### src/rtl/extif_in_pktz_pkg.sv
// extif_in_pktz_pkg
// Shared definitions for the extif IN packetizer: FIFO entry width, FSM
// state encoding and a counter-width helper.
// Optional feature macro used by the importing files: EXTIF_IN_PKTZ_TIMER_EN.
package extif_in_pktz_pkg;

   // FIFO entry is {last, data[7:0]}
   localparam int ENTRY_W = 9;

   typedef enum logic [1:0] {
      ST_IDLE   = 2'd0,
      ST_ARMED  = 2'd1,
      ST_DRAIN  = 2'd2,
      ST_SIGNAL = 2'd3
   } state_e;

   // Bits needed to hold the values 0..n-1 (never less than 1).
   function automatic int cnt_width(input int n);
      int w;
      w = 1;
      while ((1 << w) < n) w++;
      return w;
   endfunction

endpackage

### src/rtl/extif_in_pktz_fifo.sv
// extif_in_pktz_fifo
// Synchronous show-ahead FIFO, 2^AW entries of DW bits. The head entry is
// presented combinationally on rdata_o (forced to zero while empty).
// A push on a full FIFO is accepted when a pop happens in the same cycle.
// Ports:
//   clk_i, rst_i     clock, asynchronous active-high reset
//   push_i, wdata_i  write request and data
//   pop_i            remove head entry
//   rdata_o          head entry
//   full_o, empty_o  current occupancy flags
//   full_nxt_o       FIFO will be full after this cycle
//   level_o          current occupancy (0..2^AW)
module extif_in_pktz_fifo
   import extif_in_pktz_pkg::*;
#(
   parameter int AW = 4,
   parameter int DW = ENTRY_W
) (
   input  logic          clk_i,
   input  logic          rst_i,
   input  logic          push_i,
   input  logic [DW-1:0] wdata_i,
   input  logic          pop_i,
   output logic [DW-1:0] rdata_o,
   output logic          full_o,
   output logic          full_nxt_o,
   output logic          empty_o,
   output logic [AW:0]   level_o
);

   localparam int DEPTH = 1 << AW;
   localparam logic [AW:0] FULL_LVL = {1'b1, {AW{1'b0}}};

   logic [DW-1:0] mem_q [DEPTH];
   logic [AW-1:0] wptr_q, rptr_q;
   logic [AW:0]   level_q, level_d;
   logic          do_push, do_pop;

   assign empty_o    = (level_q == '0);
   assign full_o     = (level_q == FULL_LVL);
   assign do_pop     = pop_i & ~empty_o;
   assign do_push    = push_i & (~full_o | do_pop);
   assign level_d    = level_q + {{AW{1'b0}}, do_push} - {{AW{1'b0}}, do_pop};
   assign full_nxt_o = (level_d == FULL_LVL);
   assign level_o    = level_q;
   assign rdata_o    = empty_o ? '0 : mem_q[rptr_q];

   always_ff @(posedge clk_i or posedge rst_i) begin
      if (rst_i) begin
         wptr_q  <= '0;
         rptr_q  <= '0;
         level_q <= '0;
      end else begin
         if (do_push) wptr_q <= wptr_q + AW'(1);
         if (do_pop)  rptr_q <= rptr_q + AW'(1);
         level_q <= level_d;
      end
   end

   // Storage carries data only; contents are meaningless until written.
   always_ff @(posedge clk_i) begin
      if (do_push) mem_q[wptr_q] <= wdata_i;
   end

endmodule

### src/rtl/extif_in_pktz.sv
// extif_in_pktz
// User-side producer for the extif IN byte stream. User bytes are buffered
// in a show-ahead FIFO and offered to extif; an FSM raises flush hints that
// firmware polls to decide when to ship a partial USB packet.
// Optional feature: define EXTIF_IN_PKTZ_TIMER_EN to enable the idle timeout
// (idle_cnt and in_flush_time). Without it in_flush_time is tied low.
// Ports:
//   clk, rst                          clock, asynchronous active-high reset
//   u_data, u_last, u_valid, u_ready  user write side
//   u_flush                           one-cycle request to ship pending data
//   in_data, in_last, in_valid        FIFO head offered to extif
//   in_ready                          extif accepts the head byte
//   in_flush_now, in_flush_time       registered flush hints
//   fifo_level                        FIFO occupancy
module extif_in_pktz
   import extif_in_pktz_pkg::*;
#(
   parameter int FIFO_AW = 4,
   parameter int TIMEOUT = 1024,
   parameter int HOLD    = 64
) (
   input  logic             clk,
   input  logic             rst,
   input  logic [7:0]       u_data,
   input  logic             u_last,
   input  logic             u_valid,
   output logic             u_ready,
   input  logic             u_flush,
   output logic [7:0]       in_data,
   output logic             in_last,
   output logic             in_valid,
   input  logic             in_ready,
   output logic             in_flush_now,
   output logic             in_flush_time,
   output logic [FIFO_AW:0] fifo_level
);

   localparam int HW = cnt_width(HOLD);

   logic [ENTRY_W-1:0] head;
   logic               push, pop, full, full_nxt, empty;
   logic               u_ready_q;
   state_e             state_q, state_d;
   logic               cause_q, cause_d;
   logic [HW-1:0]      hold_q, hold_d;
   logic               seen_q, seen_d;
   logic               flush_now_q;

   assign push     = u_valid & u_ready_q & ~full;
   assign pop      = in_valid & in_ready;
   assign in_valid = ~empty;
   assign in_data  = head[7:0];
   assign in_last  = head[8];
   assign u_ready  = u_ready_q;

   extif_in_pktz_fifo #(.AW(FIFO_AW), .DW(ENTRY_W)) u_fifo (
      .clk_i      (clk),
      .rst_i      (rst),
      .push_i     (push),
      .wdata_i    ({u_last, u_data}),
      .pop_i      (pop),
      .rdata_o    (head),
      .full_o     (full),
      .full_nxt_o (full_nxt),
      .empty_o    (empty),
      .level_o    (fifo_level)
   );

`ifdef EXTIF_IN_PKTZ_TIMER_EN
   localparam int IW = cnt_width(TIMEOUT);
   logic [IW-1:0] idle_q, idle_d;
   logic          flush_time_q;
`endif

   always_comb begin
      state_d = state_q;
      cause_d = cause_q;
      hold_d  = hold_q;
      seen_d  = seen_q;
`ifdef EXTIF_IN_PKTZ_TIMER_EN
      idle_d  = idle_q;
`endif
      case (state_q)
         ST_IDLE: begin
            if (u_flush) begin
               state_d = ST_DRAIN;
            end else if (pop && !in_last) begin
               state_d = ST_ARMED;
`ifdef EXTIF_IN_PKTZ_TIMER_EN
               idle_d  = '0;
`endif
            end
         end
         ST_ARMED: begin
            if (u_flush) begin
               state_d = ST_DRAIN;
            end else if (pop) begin
               if (in_last) state_d = ST_IDLE;
`ifdef EXTIF_IN_PKTZ_TIMER_EN
               idle_d = '0;
`endif
            end
`ifdef EXTIF_IN_PKTZ_TIMER_EN
            // Only count while extif has drained everything; a stalled
            // non-empty FIFO is not "idle".
            else if (empty) begin
               if (idle_q == IW'(TIMEOUT - 1)) begin
                  state_d = ST_SIGNAL;
                  cause_d = 1'b0;
                  hold_d  = '0;
                  seen_d  = 1'b0;
               end else begin
                  idle_d = idle_q + IW'(1);
               end
            end
`endif
         end
         ST_DRAIN: begin
            if (empty) begin
               state_d = ST_SIGNAL;
               cause_d = 1'b1;
               hold_d  = '0;
               seen_d  = 1'b0;
            end
         end
         ST_SIGNAL: begin
            // Remember unterminated traffic so the packet stays armed.
            if (pop && !in_last) seen_d = 1'b1;
            if (u_flush) begin
               cause_d = 1'b1;
               hold_d  = '0;
            end else if (hold_q == HW'(HOLD - 1)) begin
               state_d = seen_d ? ST_ARMED : ST_IDLE;
               hold_d  = '0;
`ifdef EXTIF_IN_PKTZ_TIMER_EN
               idle_d  = '0;
`endif
            end else begin
               hold_d = hold_q + HW'(1);
            end
         end
         default: state_d = ST_IDLE;
      endcase
   end

   always_ff @(posedge clk or posedge rst) begin
      if (rst) begin
         state_q     <= ST_IDLE;
         cause_q     <= 1'b0;
         hold_q      <= '0;
         seen_q      <= 1'b0;
         u_ready_q   <= 1'b0;
         flush_now_q <= 1'b0;
      end else begin
         state_q     <= state_d;
         cause_q     <= cause_d;
         hold_q      <= hold_d;
         seen_q      <= seen_d;
         u_ready_q   <= ~full_nxt;
         flush_now_q <= (state_d == ST_SIGNAL) & cause_d;
      end
   end

   assign in_flush_now = flush_now_q;

`ifdef EXTIF_IN_PKTZ_TIMER_EN
   always_ff @(posedge clk or posedge rst) begin
      if (rst) begin
         idle_q       <= '0;
         flush_time_q <= 1'b0;
      end else begin
         idle_q       <= idle_d;
         flush_time_q <= (state_d == ST_SIGNAL) & ~cause_d;
      end
   end
   assign in_flush_time = flush_time_q;
`else
   assign in_flush_time = 1'b0;
`endif

endmodule
### config.mk
export PLATFORM = asap7
export DESIGN_NAME = extif_in_pktz
export DESIGN_NICKNAME = d
export VERILOG_FILES = /design/src/rtl/extif_in_pktz_pkg.sv /design/src/rtl/extif_in_pktz_fifo.sv /design/src/rtl/extif_in_pktz.sv
export SDC_FILE = /design/constraint.sdc
export NUM_CORES = 1
export LEC_CHECK = 0
export ABC_CLOCK_PERIOD_IN_PS = 520
export CAP_MARGIN = 15
export CORE_UTILIZATION = 50
export CORNER = TC
export CTS_CLUSTER_DIAMETER = 15
export DETAILED_ROUTE_END_ITERATION = 12
export DONT_BUFFER_PORTS = 1
export PLACE_DENSITY = 0.67
export SYNTH_ARGS = -nofsm -noshare
export SYNTH_HDL_FRONTEND = slang
export SYNTH_SLANG_ARGS = --single-unit
### constraint.sdc
# times in ps, capacitances in fF
create_clock -name clk -period 520 [get_ports clk]
set_input_delay 78 -clock clk [delete_from_list [all_inputs] [get_ports clk]]
set_output_delay 78 -clock clk [all_outputs]
set_load 2 [all_outputs]
# Word-level counts from Yosys, hierarchy flattened
# Memory sizes are Yosys's and may differ from the RTL's.
# Index checks and enable logic that the tools add are counted.
[word_totals]
register_bits = 25
ramBits = 144
in_bits = 14
output_inout_bits = 18
wordCells = 63
n_memories = 1
[op_classes]
n_addsub = 5
n_eq_ne = 8
n_mux = 24
bitwise = 10
reduce_logical = 6
[mem_list]
columns = ["name", "depth", "word_bits", "read_ports", "rd_ports_with_merged_regs", "wr", "line_no", "text"]
rows = [
  ["u_fifo.mem_q", 16, 9, 1, 0, 1, "extif_in_pktz_fifo.sv:34", "logic [DW-1:0] mem_q [DEPTH];"],
]
[op_table]
columns = ["operator", "n"]
rows = [
  ["two-way mux 6 bit", 3],
  ["two-way mux 2 bit", 8],
  ["one-hot mux 6 bit (2 select lines)", 1],
  ["equality test 5 bit, second input constant", 2],
  ["two-way mux 9 bit", 1],
  ["adder 4 x 1 -> 4 bit, second input constant", 2],
  ["two-way mux 1 bit", 8],
  ["one-hot mux 2 bit (4 select lines)", 1],
  ["adder 6 x 1 -> 6 bit, second input constant", 1],
  ["AND 1 bit", 6],
  ["equality test 2 bit, second input constant", 3],
  ["equality test 6 bit, second input constant", 1],
  ["adder 5 x 1 -> 5 bit", 1],
  ["logical NOT 5 bit", 1],
  ["subtractor 5 x 1 -> 5 bit", 1],
  ["one-hot mux 1 bit (2 select lines)", 2],
  ["inverter 1 bit", 3],
  ["equality test 2 x 1 -> 1 bit, second input constant", 1],
  ["logical NOT 2 bit", 1],
  ["!= test 2 x 1 -> 1 bit, second input constant", 1],
  ["AND reduction 2 bit", 1],
  ["nonzero test 2 bit", 1],
  ["logical AND 1 bit", 1],
  ["logical NOT 1 bit", 1],
  ["OR 1 bit", 1],
]

# Logic depth before layout (Yosys ltp)
# Gate-level depths: netlist of the first run.
[logic_depth]
word_depth = 12
mapped_depth = 12
mapped_depth_nobuf = 11

# Cells and area by module
# From an unflattened synthesis of the first run, not the netlist that was laid out.
[unflattened]
hier_cells = 953
hier_area_um2 = 119.775
[modules_own_cells]
columns = ["mod", "instances", "cells_each", "area_each_um2", "seq_area_each_um2"]
rows = [
  ["extif_in_pktz_fifo", 1, 879, 109.962, 46.918],
  ["extif_in_pktz", 1, 74, 9.812, 4.549],
]

# Worst setup path after synthesis of the first run
# Ideal clock, no wire load.
[synth_timing]
path_kind = "register -> register"
start = "register u_fifo.level_q[1], in the netlist u_fifo.level_o[1]"
end = "register u_ready_q, in the netlist u_ready"
setup_time_ps = 8.7
t_arrival_ps = 388.9
required_ps = 511.3
setup_slack_ps = 122.4
path_stages_with_launch = 13
path_buffers = 1
synth_period_minus_slack_ps = 397.6
cell_sequence = "DFFASRHQNx1 AND5x1 OR3x1 BUFx2 OAI21x1 AND2x2 FAx1 AND4x1 INVx1 AND2x2 XNOR2x2 NAND2x1 OR3x1"
[synth_between]
elab_chain_len = 10
word_cells_on_any_way = 13
classes_between = "add/sub: 2; eq/ne: 2; bitwise: 8; reduce/logical: 1"
[synth_lines]
columns = ["element", "line_no", "text"]
rows = [
  ["start, declared", "extif_in_pktz_fifo.sv:36", "logic [AW:0] level_q, level_d;"],
  ["start signal, assigned", "extif_in_pktz_fifo.sv:56", "level_q <= level_d;"],
  ["logical NOT 5 bit", "extif_in_pktz_fifo.sv:39", "assign empty_o = (level_q == '0);"],
  ["inverter 1 bit", "extif_in_pktz_fifo.sv:41, extif_in_pktz.sv:51", ""],
  ["AND 1 bit", "extif_in_pktz.sv:50", "assign pop = in_valid & in_ready;"],
  ["AND 1 bit", "extif_in_pktz_fifo.sv:41", "assign do_pop = pop_i & ~empty_o;"],
  ["OR 1 bit", "extif_in_pktz_fifo.sv:42", "assign do_push = push_i & (~full_o | do_pop);"],
  ["AND 1 bit", "extif_in_pktz_fifo.sv:42", ""],
  ["adder 5 x 1 -> 5 bit", "extif_in_pktz_fifo.sv:43", "assign level_d = level_q + {{AW{1'b0}}, do_push} - {{AW{1'b0}}, do_pop};"],
  ["subtractor 5 x 1 -> 5 bit (*)", "extif_in_pktz_fifo.sv:43", ""],
  ["named net u_fifo.level_d[4]", "extif_in_pktz_fifo.sv:36", ""],
  ["equality test 5 bit (*)", "extif_in_pktz_fifo.sv:44", "assign full_nxt_o = (level_d == FULL_LVL);"],
  ["inverter 1 bit (*)", "extif_in_pktz.sv:159", "u_ready_q <= ~full_nxt;"],
  ["end signal, assigned", "extif_in_pktz.sv:159", ""],
  ["end, declared", "extif_in_pktz.sv:42", "logic u_ready_q;"],
]
# The timed path passes the listed nets; every way through them passes the cells marked *.
# A chain may end at the register's enable or synchronous reset.

# Final worst setup path of the first run
[layout_timing]
start = "register u_fifo.rptr_q[0]"
end = "output in_data[4]"
[layout_between]
elab_chain_len = 2
[layout_lines]
columns = ["element", "line_no", "text"]
rows = [
  ["start, declared", "extif_in_pktz_fifo.sv:35", "logic [AW-1:0] wptr_q, rptr_q;"],
  ["start signal, assigned", "extif_in_pktz_fifo.sv:55", "if (do_pop) rptr_q <= rptr_q + AW'(1);"],
  ["memory (16 x 9 bit)", "n/a", ""],
  ["two-way mux 9 bit", "extif_in_pktz_fifo.sv:46", "assign rdata_o = empty_o ? '0 : mem_q[rptr_q];"],
  ["end, declared", "extif_in_pktz.sv:29", "output logic [7:0] in_data,"],
]
# No other way between the ends.

==> results.json, run 1 <==
{
  "status": "complete, no violations",
  "rsz0062_at_grt": "no",
  "crit_arrival_ps": 399,
  "cts_hold_buffers": 15,
  "grtUsageTotal_pct": 9.39,
  "endpoint_kind": "primary output",
  "drv_cap": 0,
  "hold_slack_ps": 8.00,
  "dp_hpwl_um": 1390,
  "fin_crit_ps": 477,
  "num_rows": 56,
  "die_w_um": 17.3,
  "synthArstFlopShare_pct": 14.8,
  "synth_seq_cells": 169,
  "die_area_sq_um": 301,
  "ant_nets": 0,
  "vias_per_cell": 7.36,
  "finalSetupTns_ps": 0,
  "root_buffer": "BUFx4",
  "ys_top_cells_by_area": "DFFHQNx1 (36%), AO21x1 (13%), NOR2x1 (9.8%), DFFASRHQNx1 (8.0%), OA211x2 (4.4%)",
  "crit_top_cell": "OA21x2",
  "crit_type": "reg2out",
  "synth_area_sq_um": 118,
  "synth_top_area_cell": "DFFHQNx1",
  "hold_class": "in2reg",
  "slowest_delay_ps": 66,
  "syn2layout_area_growth_pct": 6.22,
  "cp_cell_sequence": "BUFx10 -> AND2x2 -> AO21x1 -> OA21x2 -> OAI21x1 -> AND3x1 -> OA21x2",
  "p_leak_nw": 94.1,
  "yosys-top-cells-count": "AO21x1 (172), DFFHQNx1 (144), NOR2x1 (132)",
  "cts_tree": "built",
  "post-cts-setup-buffers": 0,
  "netlist_instances": 926,
  "cp_top_family": "compound AO/OA/AOI/OAI gates",
  "finalPower_w": 0.00221,
  "grt_pass1_vias": 6733,
  "cts_buffers": 17,
  "fin_crit_sh_pct": 91.8,
  "diodes": 0,
  "port_buffers": 0,
  "nets": 935,
  "finalInstanceArea_sq_um": 125,
  "initial_core_util_pct": 51.0,
  "first_pass_iters": 4,
  "final_max_slew_viol_count": 0,
  "dr_total_vias": 7689,
  "fin_worst_skew_ps": 5.79,
  "post_drt_wl_per_cell_um": 2.21,
  "place_congestion": 0.560,
  "drt_iter0_markers": 194,
  "multi_input_area_sq_um": 57.6,
  "crit_path_top_delay_cell": "DFFASRHQNx1",
  "post-synth-top-count-cell": "AO21x1",
  "core_area_sq_um": 231,
  "setup.worst_path.start_class": "flip-flop",
  "syn_avg_cell_area_sq_um": 0.127,
  "p_per_area_nw_per_um2": 17700,
  "setup_viol": 0,
  "tightest_slew_ps": 218,
  "seq_area_sq_um": 51.5,
  "clock_latency_ps": 86,
  "grt_pass1_wl_um": 3570,
  "grt-ovfl-total": 0,
  "path_clk_slew_ps": 18,
  "grt_max_degree": 110,
  "hold_viol_final": 0,
  "n_fill_cell": 1210,
  "clock.fmax_mhz": 2100,
  "path_max_fanout": 109,
  "die_y_um": 17.3,
  "yosysWarnings": 1,
  "cts.sinks": 169,
  "io_pins": 32,
  "drive_gt1_share_pct": 21.0,
  "routed_wl_um": 2310,
  "placed_area_sq_um": 117,
  "cts_resized": 0,
  "yosysSeqAreaShare_pct": 43.7,
  "htreeDepth": 4,
  "clock_path_buffers": 2,
  "path_buf_inv": 1,
  "synthFlopType": "DFFHQNx1",
  "cp.required_ps": 442,
  "max_slew_margin_pct": 32.0,
  "drcViolationCount": 0,
  "synth_cell_types": 30,
  "netlist.area_leader.share_pct": 35.7,
  "ir_drop_v": 0.00459
}
## flip-flops by register name, indices dropped and copies added, names as in the netlist
signal,flops
u_fifo.mem_q,144
seen_q,1
u_fifo.level_o,5
hold_q,6
state_q,2
cause_q,1
u_ready,1
u_fifo.wptr_q,4
u_fifo.rptr_q,4
in_flush_now,1
## metal layers
metal  wire [um]  global-route usage [%]  vias up
M3          1020                    16.9      339
M4           221                    2.57       46
M6             0                       0        0
M5            43                    2.20        0
M7             0                       0        -
M2          1030                    24.7     4271
M1             -                       -     3033
## cell families (layout without fill, tap and decap cells)
kind of cell               count (synthesis)  count (layout)  synth area share (%)
DFF                                      169             169                  43.7
other                                      2              26                0.0743
AOI/OAI and AO/OA                        282             282                  23.3
xor gates and xnor gates                  11              11                  1.51
and+or+nand+nor                          319             319                  24.0
adders and majority gates                  1               1                 0.173
buffers and inverters                    142             125                  7.28
## report_power, final
| part | internal (W) | switching, W |
|---|---|---|
| clock network | 0.000179 | 0.000171 |
| logic | 0.000526 | 0.000458 |
| registers | 0.000727 | 0.000149 |
| total | 0.00143 | 0.000777 |
## worst reg2reg max path: stages, from the launching register on
cell	delay, ps
DFFASRHQNx1	87
AND4x1	43
AOI211x1	66
AND2x2	51
FAx1	34
AND4x1	38
INVx1	8
AND2x2	20
XNOR2x2	27
NAND2x1	13
OR3x1	17
## path summary, 6_finish.rpt
kind | start | endpoint | slack [ps] | depth (start not counted)
hold reg to reg | hold_q[4] | hold_q[4] | 59 | 1
max in group asynchronous | rst | u_fifo.rptr_q[1] | 449 | 1
setup reg to reg | u_fifo.level_o[1] | u_ready | 96 | 10
setup / recovery | u_fifo.rptr_q[0] | in_data[4] | 43 | 7
min in group asynchronous | rst | state_q[1] | 24 | 1
hold / removal | u_data[2] | u_fifo.mem_q[15][2] | 8 | 2
## placed cells by master (no fill, tap or decap), types with 8 or more instances in the layout
master       count
NOR2x1         132
BUFx3            8
BUFx2           15
AND3x1          42
TIEHIx1         25
AND2x2          42
OA211x2         44
OA21x2          39
DFFHQNx1       144
DFFASRHQNx1     25
AO21x1         172
OR3x1           25
INVx1           69
XNOR2x2          8
NAND2x1         58
BUFx10          18
OAI21x1         23
## through the flow
stage	worst slack, ps	instances	utilization [%]
5_1_grt	34.3	1045	54.1
4_1_cts	49.0	1045	54.1
2_1_floorplan	122	950	-
3_3_place_gp	110	998	50.8
3_5_place_dp	105	998	50.8
6_report	42.7	1045	54.1
## cell type report
cell class	count	share of cell area [%]
multi-input cells	613	46.1
flip-flops and latches	169	41.1
clock buffers	19	3.21
well taps	112	2.61
inverters	69	2.41
clock inverters	13	2.04
repair buffers	24	1.60
tie cells	26	0.909
Power figures use the tool's default switching activity.
==> run 2: changes to the inputs <==
--- a/config.mk
+++ b/config.mk
@@ -7,11 +7,13 @@
 export LEC_CHECK = 0
 export ABC_CLOCK_PERIOD_IN_PS = 520
 export CAP_MARGIN = 15
+export CORE_MARGIN = 1
 export CORE_UTILIZATION = 50
 export CORNER = TC
 export CTS_CLUSTER_DIAMETER = 15
 export DETAILED_ROUTE_END_ITERATION = 12
 export DONT_BUFFER_PORTS = 1
+export GPL_TIMING_DRIVEN = 0
 export PLACE_DENSITY = 0.67
 export SYNTH_ARGS = -nofsm -noshare
 export SYNTH_HDL_FRONTEND = slang
==> run 2 against run 1 <==
Net effect:
- global-route usage is 1.8 points higher
- critical path type unchanged
- worst hold slack worse by 6.7 ps
- worst setup slack worse by 24 ps
- register-to-register slack hardly changed
- sequential power is 0.6% lower
- critical path depth is 1 higher
- final cell count is 5.6% higher
- clock-buffer cell count is 2 lower
- die area stayed put
- power is 2.1% higher
- sequential cell count stayed put
==> results.json, run 2 (synthesized netlist as in run 1, its figures left out) <==
{
  "p_leak_nw": 99.5,
  "cp.required_ps": 442,
  "clock_path_buffers": 2,
  "tightest_slew_ps": 216,
  "n_fill_cell": 1269,
  "max_slew_margin_pct": 32.5,
  "die_w_um": 17.3,
  "crit_arrival_ps": 423,
  "slowest_delay_ps": 59,
  "largest_register_ffs": 144,
  "fin_crit_ps": 501,
  "dp_hpwl_um": 1940,
  "grt-ovfl-total": 0,
  "ant_nets": 0,
  "cp_top_family": "buffers and inverters",
  "grt_pass1_wl_um": 4080,
  "crit_type": "reg2out",
  "endpoint_kind": "primary output",
  "finalSetupTns_ps": 0,
  "port_buffers": 0,
  "initial_core_util_pct": 51.0,
  "die_area_sq_um": 301,
  "first_pass_iters": 4,
  "setup.worst_path.start_class": "flip-flop",
  "htreeDepth": 4,
  "status": "complete, no violations",
  "grtUsageTotal_pct": 11.2,
  "cts_resized": 0,
  "cts_tree": "built",
  "cp_cell_sequence": "BUFx2 -> BUFx2 -> BUFx2 -> NAND2x1 -> OA211x2 -> OR3x1 -> AND3x1 -> OA21x2",
  "fin_crit_sh_pct": 96.4,
  "hold_viol_final": 0,
  "core_area_sq_um": 231,
  "crit_top_cell": "BUFx2",
  "post_drt_wl_per_cell_um": 2.52,
  "routed_wl_um": 2780,
  "vias_per_cell": 7.47,
  "die_y_um": 17.3,
  "layout_common_cells": "AO21x1 (172), DFFHQNx1 (144), NOR2x1 (132)",
  "nets": 993,
  "path_max_fanout": 10,
  "hold_class": "in2reg",
  "syn2layout_area_growth_pct": 9.99,
  "final_max_slew_viol_count": 0,
  "grt_pass1_vias": 7024,
  "placedCellCount": 1062,
  "ir_drop_v": 0.00507,
  "num_rows": 56,
  "fin_worst_skew_ps": 9.72,
  "io_pins": 32,
  "p_per_area_nw_per_um2": 17400,
  "setup_viol": 0,
  "drive_gt1_share_pct": 25.6,
  "clock_latency_ps": 90,
  "drt_iter0_markers": 172,
  "finalInstanceArea_sq_um": 130,
  "instances_no_fill": 1103,
  "path_buf_inv": 3,
  "finalPower_w": 0.00226,
  "dr_total_vias": 8240,
  "rsz0062_at_grt": "no",
  "crit_path_top_delay_cell": "DFFASRHQNx1",
  "drv_cap": 0,
  "grt_max_degree": 26,
  "cts_buffers": 17,
  "layout_commonest_cell": "AO21x1",
  "clock.fmax_mhz": 2000,
  "cts.sinks": 169,
  "place_congestion": 0.595,
  "placed_area_sq_um": 122,
  "root_buffer": "BUFx4",
  "path_clk_slew_ps": 24,
  "drcViolationCount": 0,
  "regMostFlops": "u_fifo.mem_q",
  "diodes": 0
}
[run 2: changes by cell type in the layout (fill, tap and decap cells not counted), moves of 3 or more]
| cell | delta |
|---|---|
| BUFx2 | +55 |
| CKINVDCx5p33 | +4 |
| BUFx3 | +3 |
| INVx6 | -3 |
[run 2: area by class of cell]
type,instances,area [sq um],area share (%)
Buffer,73,5.55,4.29
Clock buffer,17,3.37,2.60
Clock inverter,15,3.43,2.65
Inverter,69,3.02,2.33
Multi-Input combinational cell,613,57.6,44.5
Sequential cell,169,51.5,39.7
Tap cell,112,3.27,2.52
Tie cell,26,1.14,0.878
Timing Repair Buffer,9,0.656,0.507
[run 2: final timing paths]
check,slack (ps),cells after the start,startpoint,to
worst max-delay path,19,8,u_fifo.rptr_q[0],in_data[1]
worst min-delay path,1,2,u_data[6],u_fifo.mem_q[15][6]
worst max register to register,95,12,u_fifo.level_o[1],u_ready
worst min register to register,59,1,hold_q[4],hold_q[4]
max in group asynchronous,452,1,rst,u_fifo.rptr_q[1]
min in group asynchronous,24,1,rst,u_fifo.level_o[3]
[run 2: power breakdown]
group / internal (W) / total (W) / leakage [nW] / switching, W
registers: 0.000726 / 0.000871 / 37.5 / 0.000145
clock network: 0.000156 / 0.000336 / 7.37 / 0.000180
logic: 0.000547 / 0.00105 / 54.7 / 0.000501
total: 0.00143 / 0.00226 / 99.5 / 0.000826
[run 2: metal layers]
layer	vias up	GRT usage, %	wire length, um
M2	4554	28.1	1130
M4	51	2.96	298
M6	0	0	0
M7	-	0	0
M3	485	21.7	1310
M1	3150	-	-
M5	0	1.97	42
[run 2: per-stage QoR]
step / utilization, % / hold WS [ps] / setup WS (ps)
6_report: 56.1 / 1.30 / 18.9
5_1_grt: 56.1 / 0.601 / 7.82
4_1_cts: 56.1 / 2.99 / 23.6
3_5_place_dp: 52.8 / 59.0 / 100
3_3_place_gp: 52.8 / 58.7 / 102
2_1_floorplan: - / 56.9 / 122
[run 2: timing repair]
action | CTS | global route
endpoints found under the hold margin | 44 | 0
hold buffers | 9 | 0
setup buffers | 0 | 0
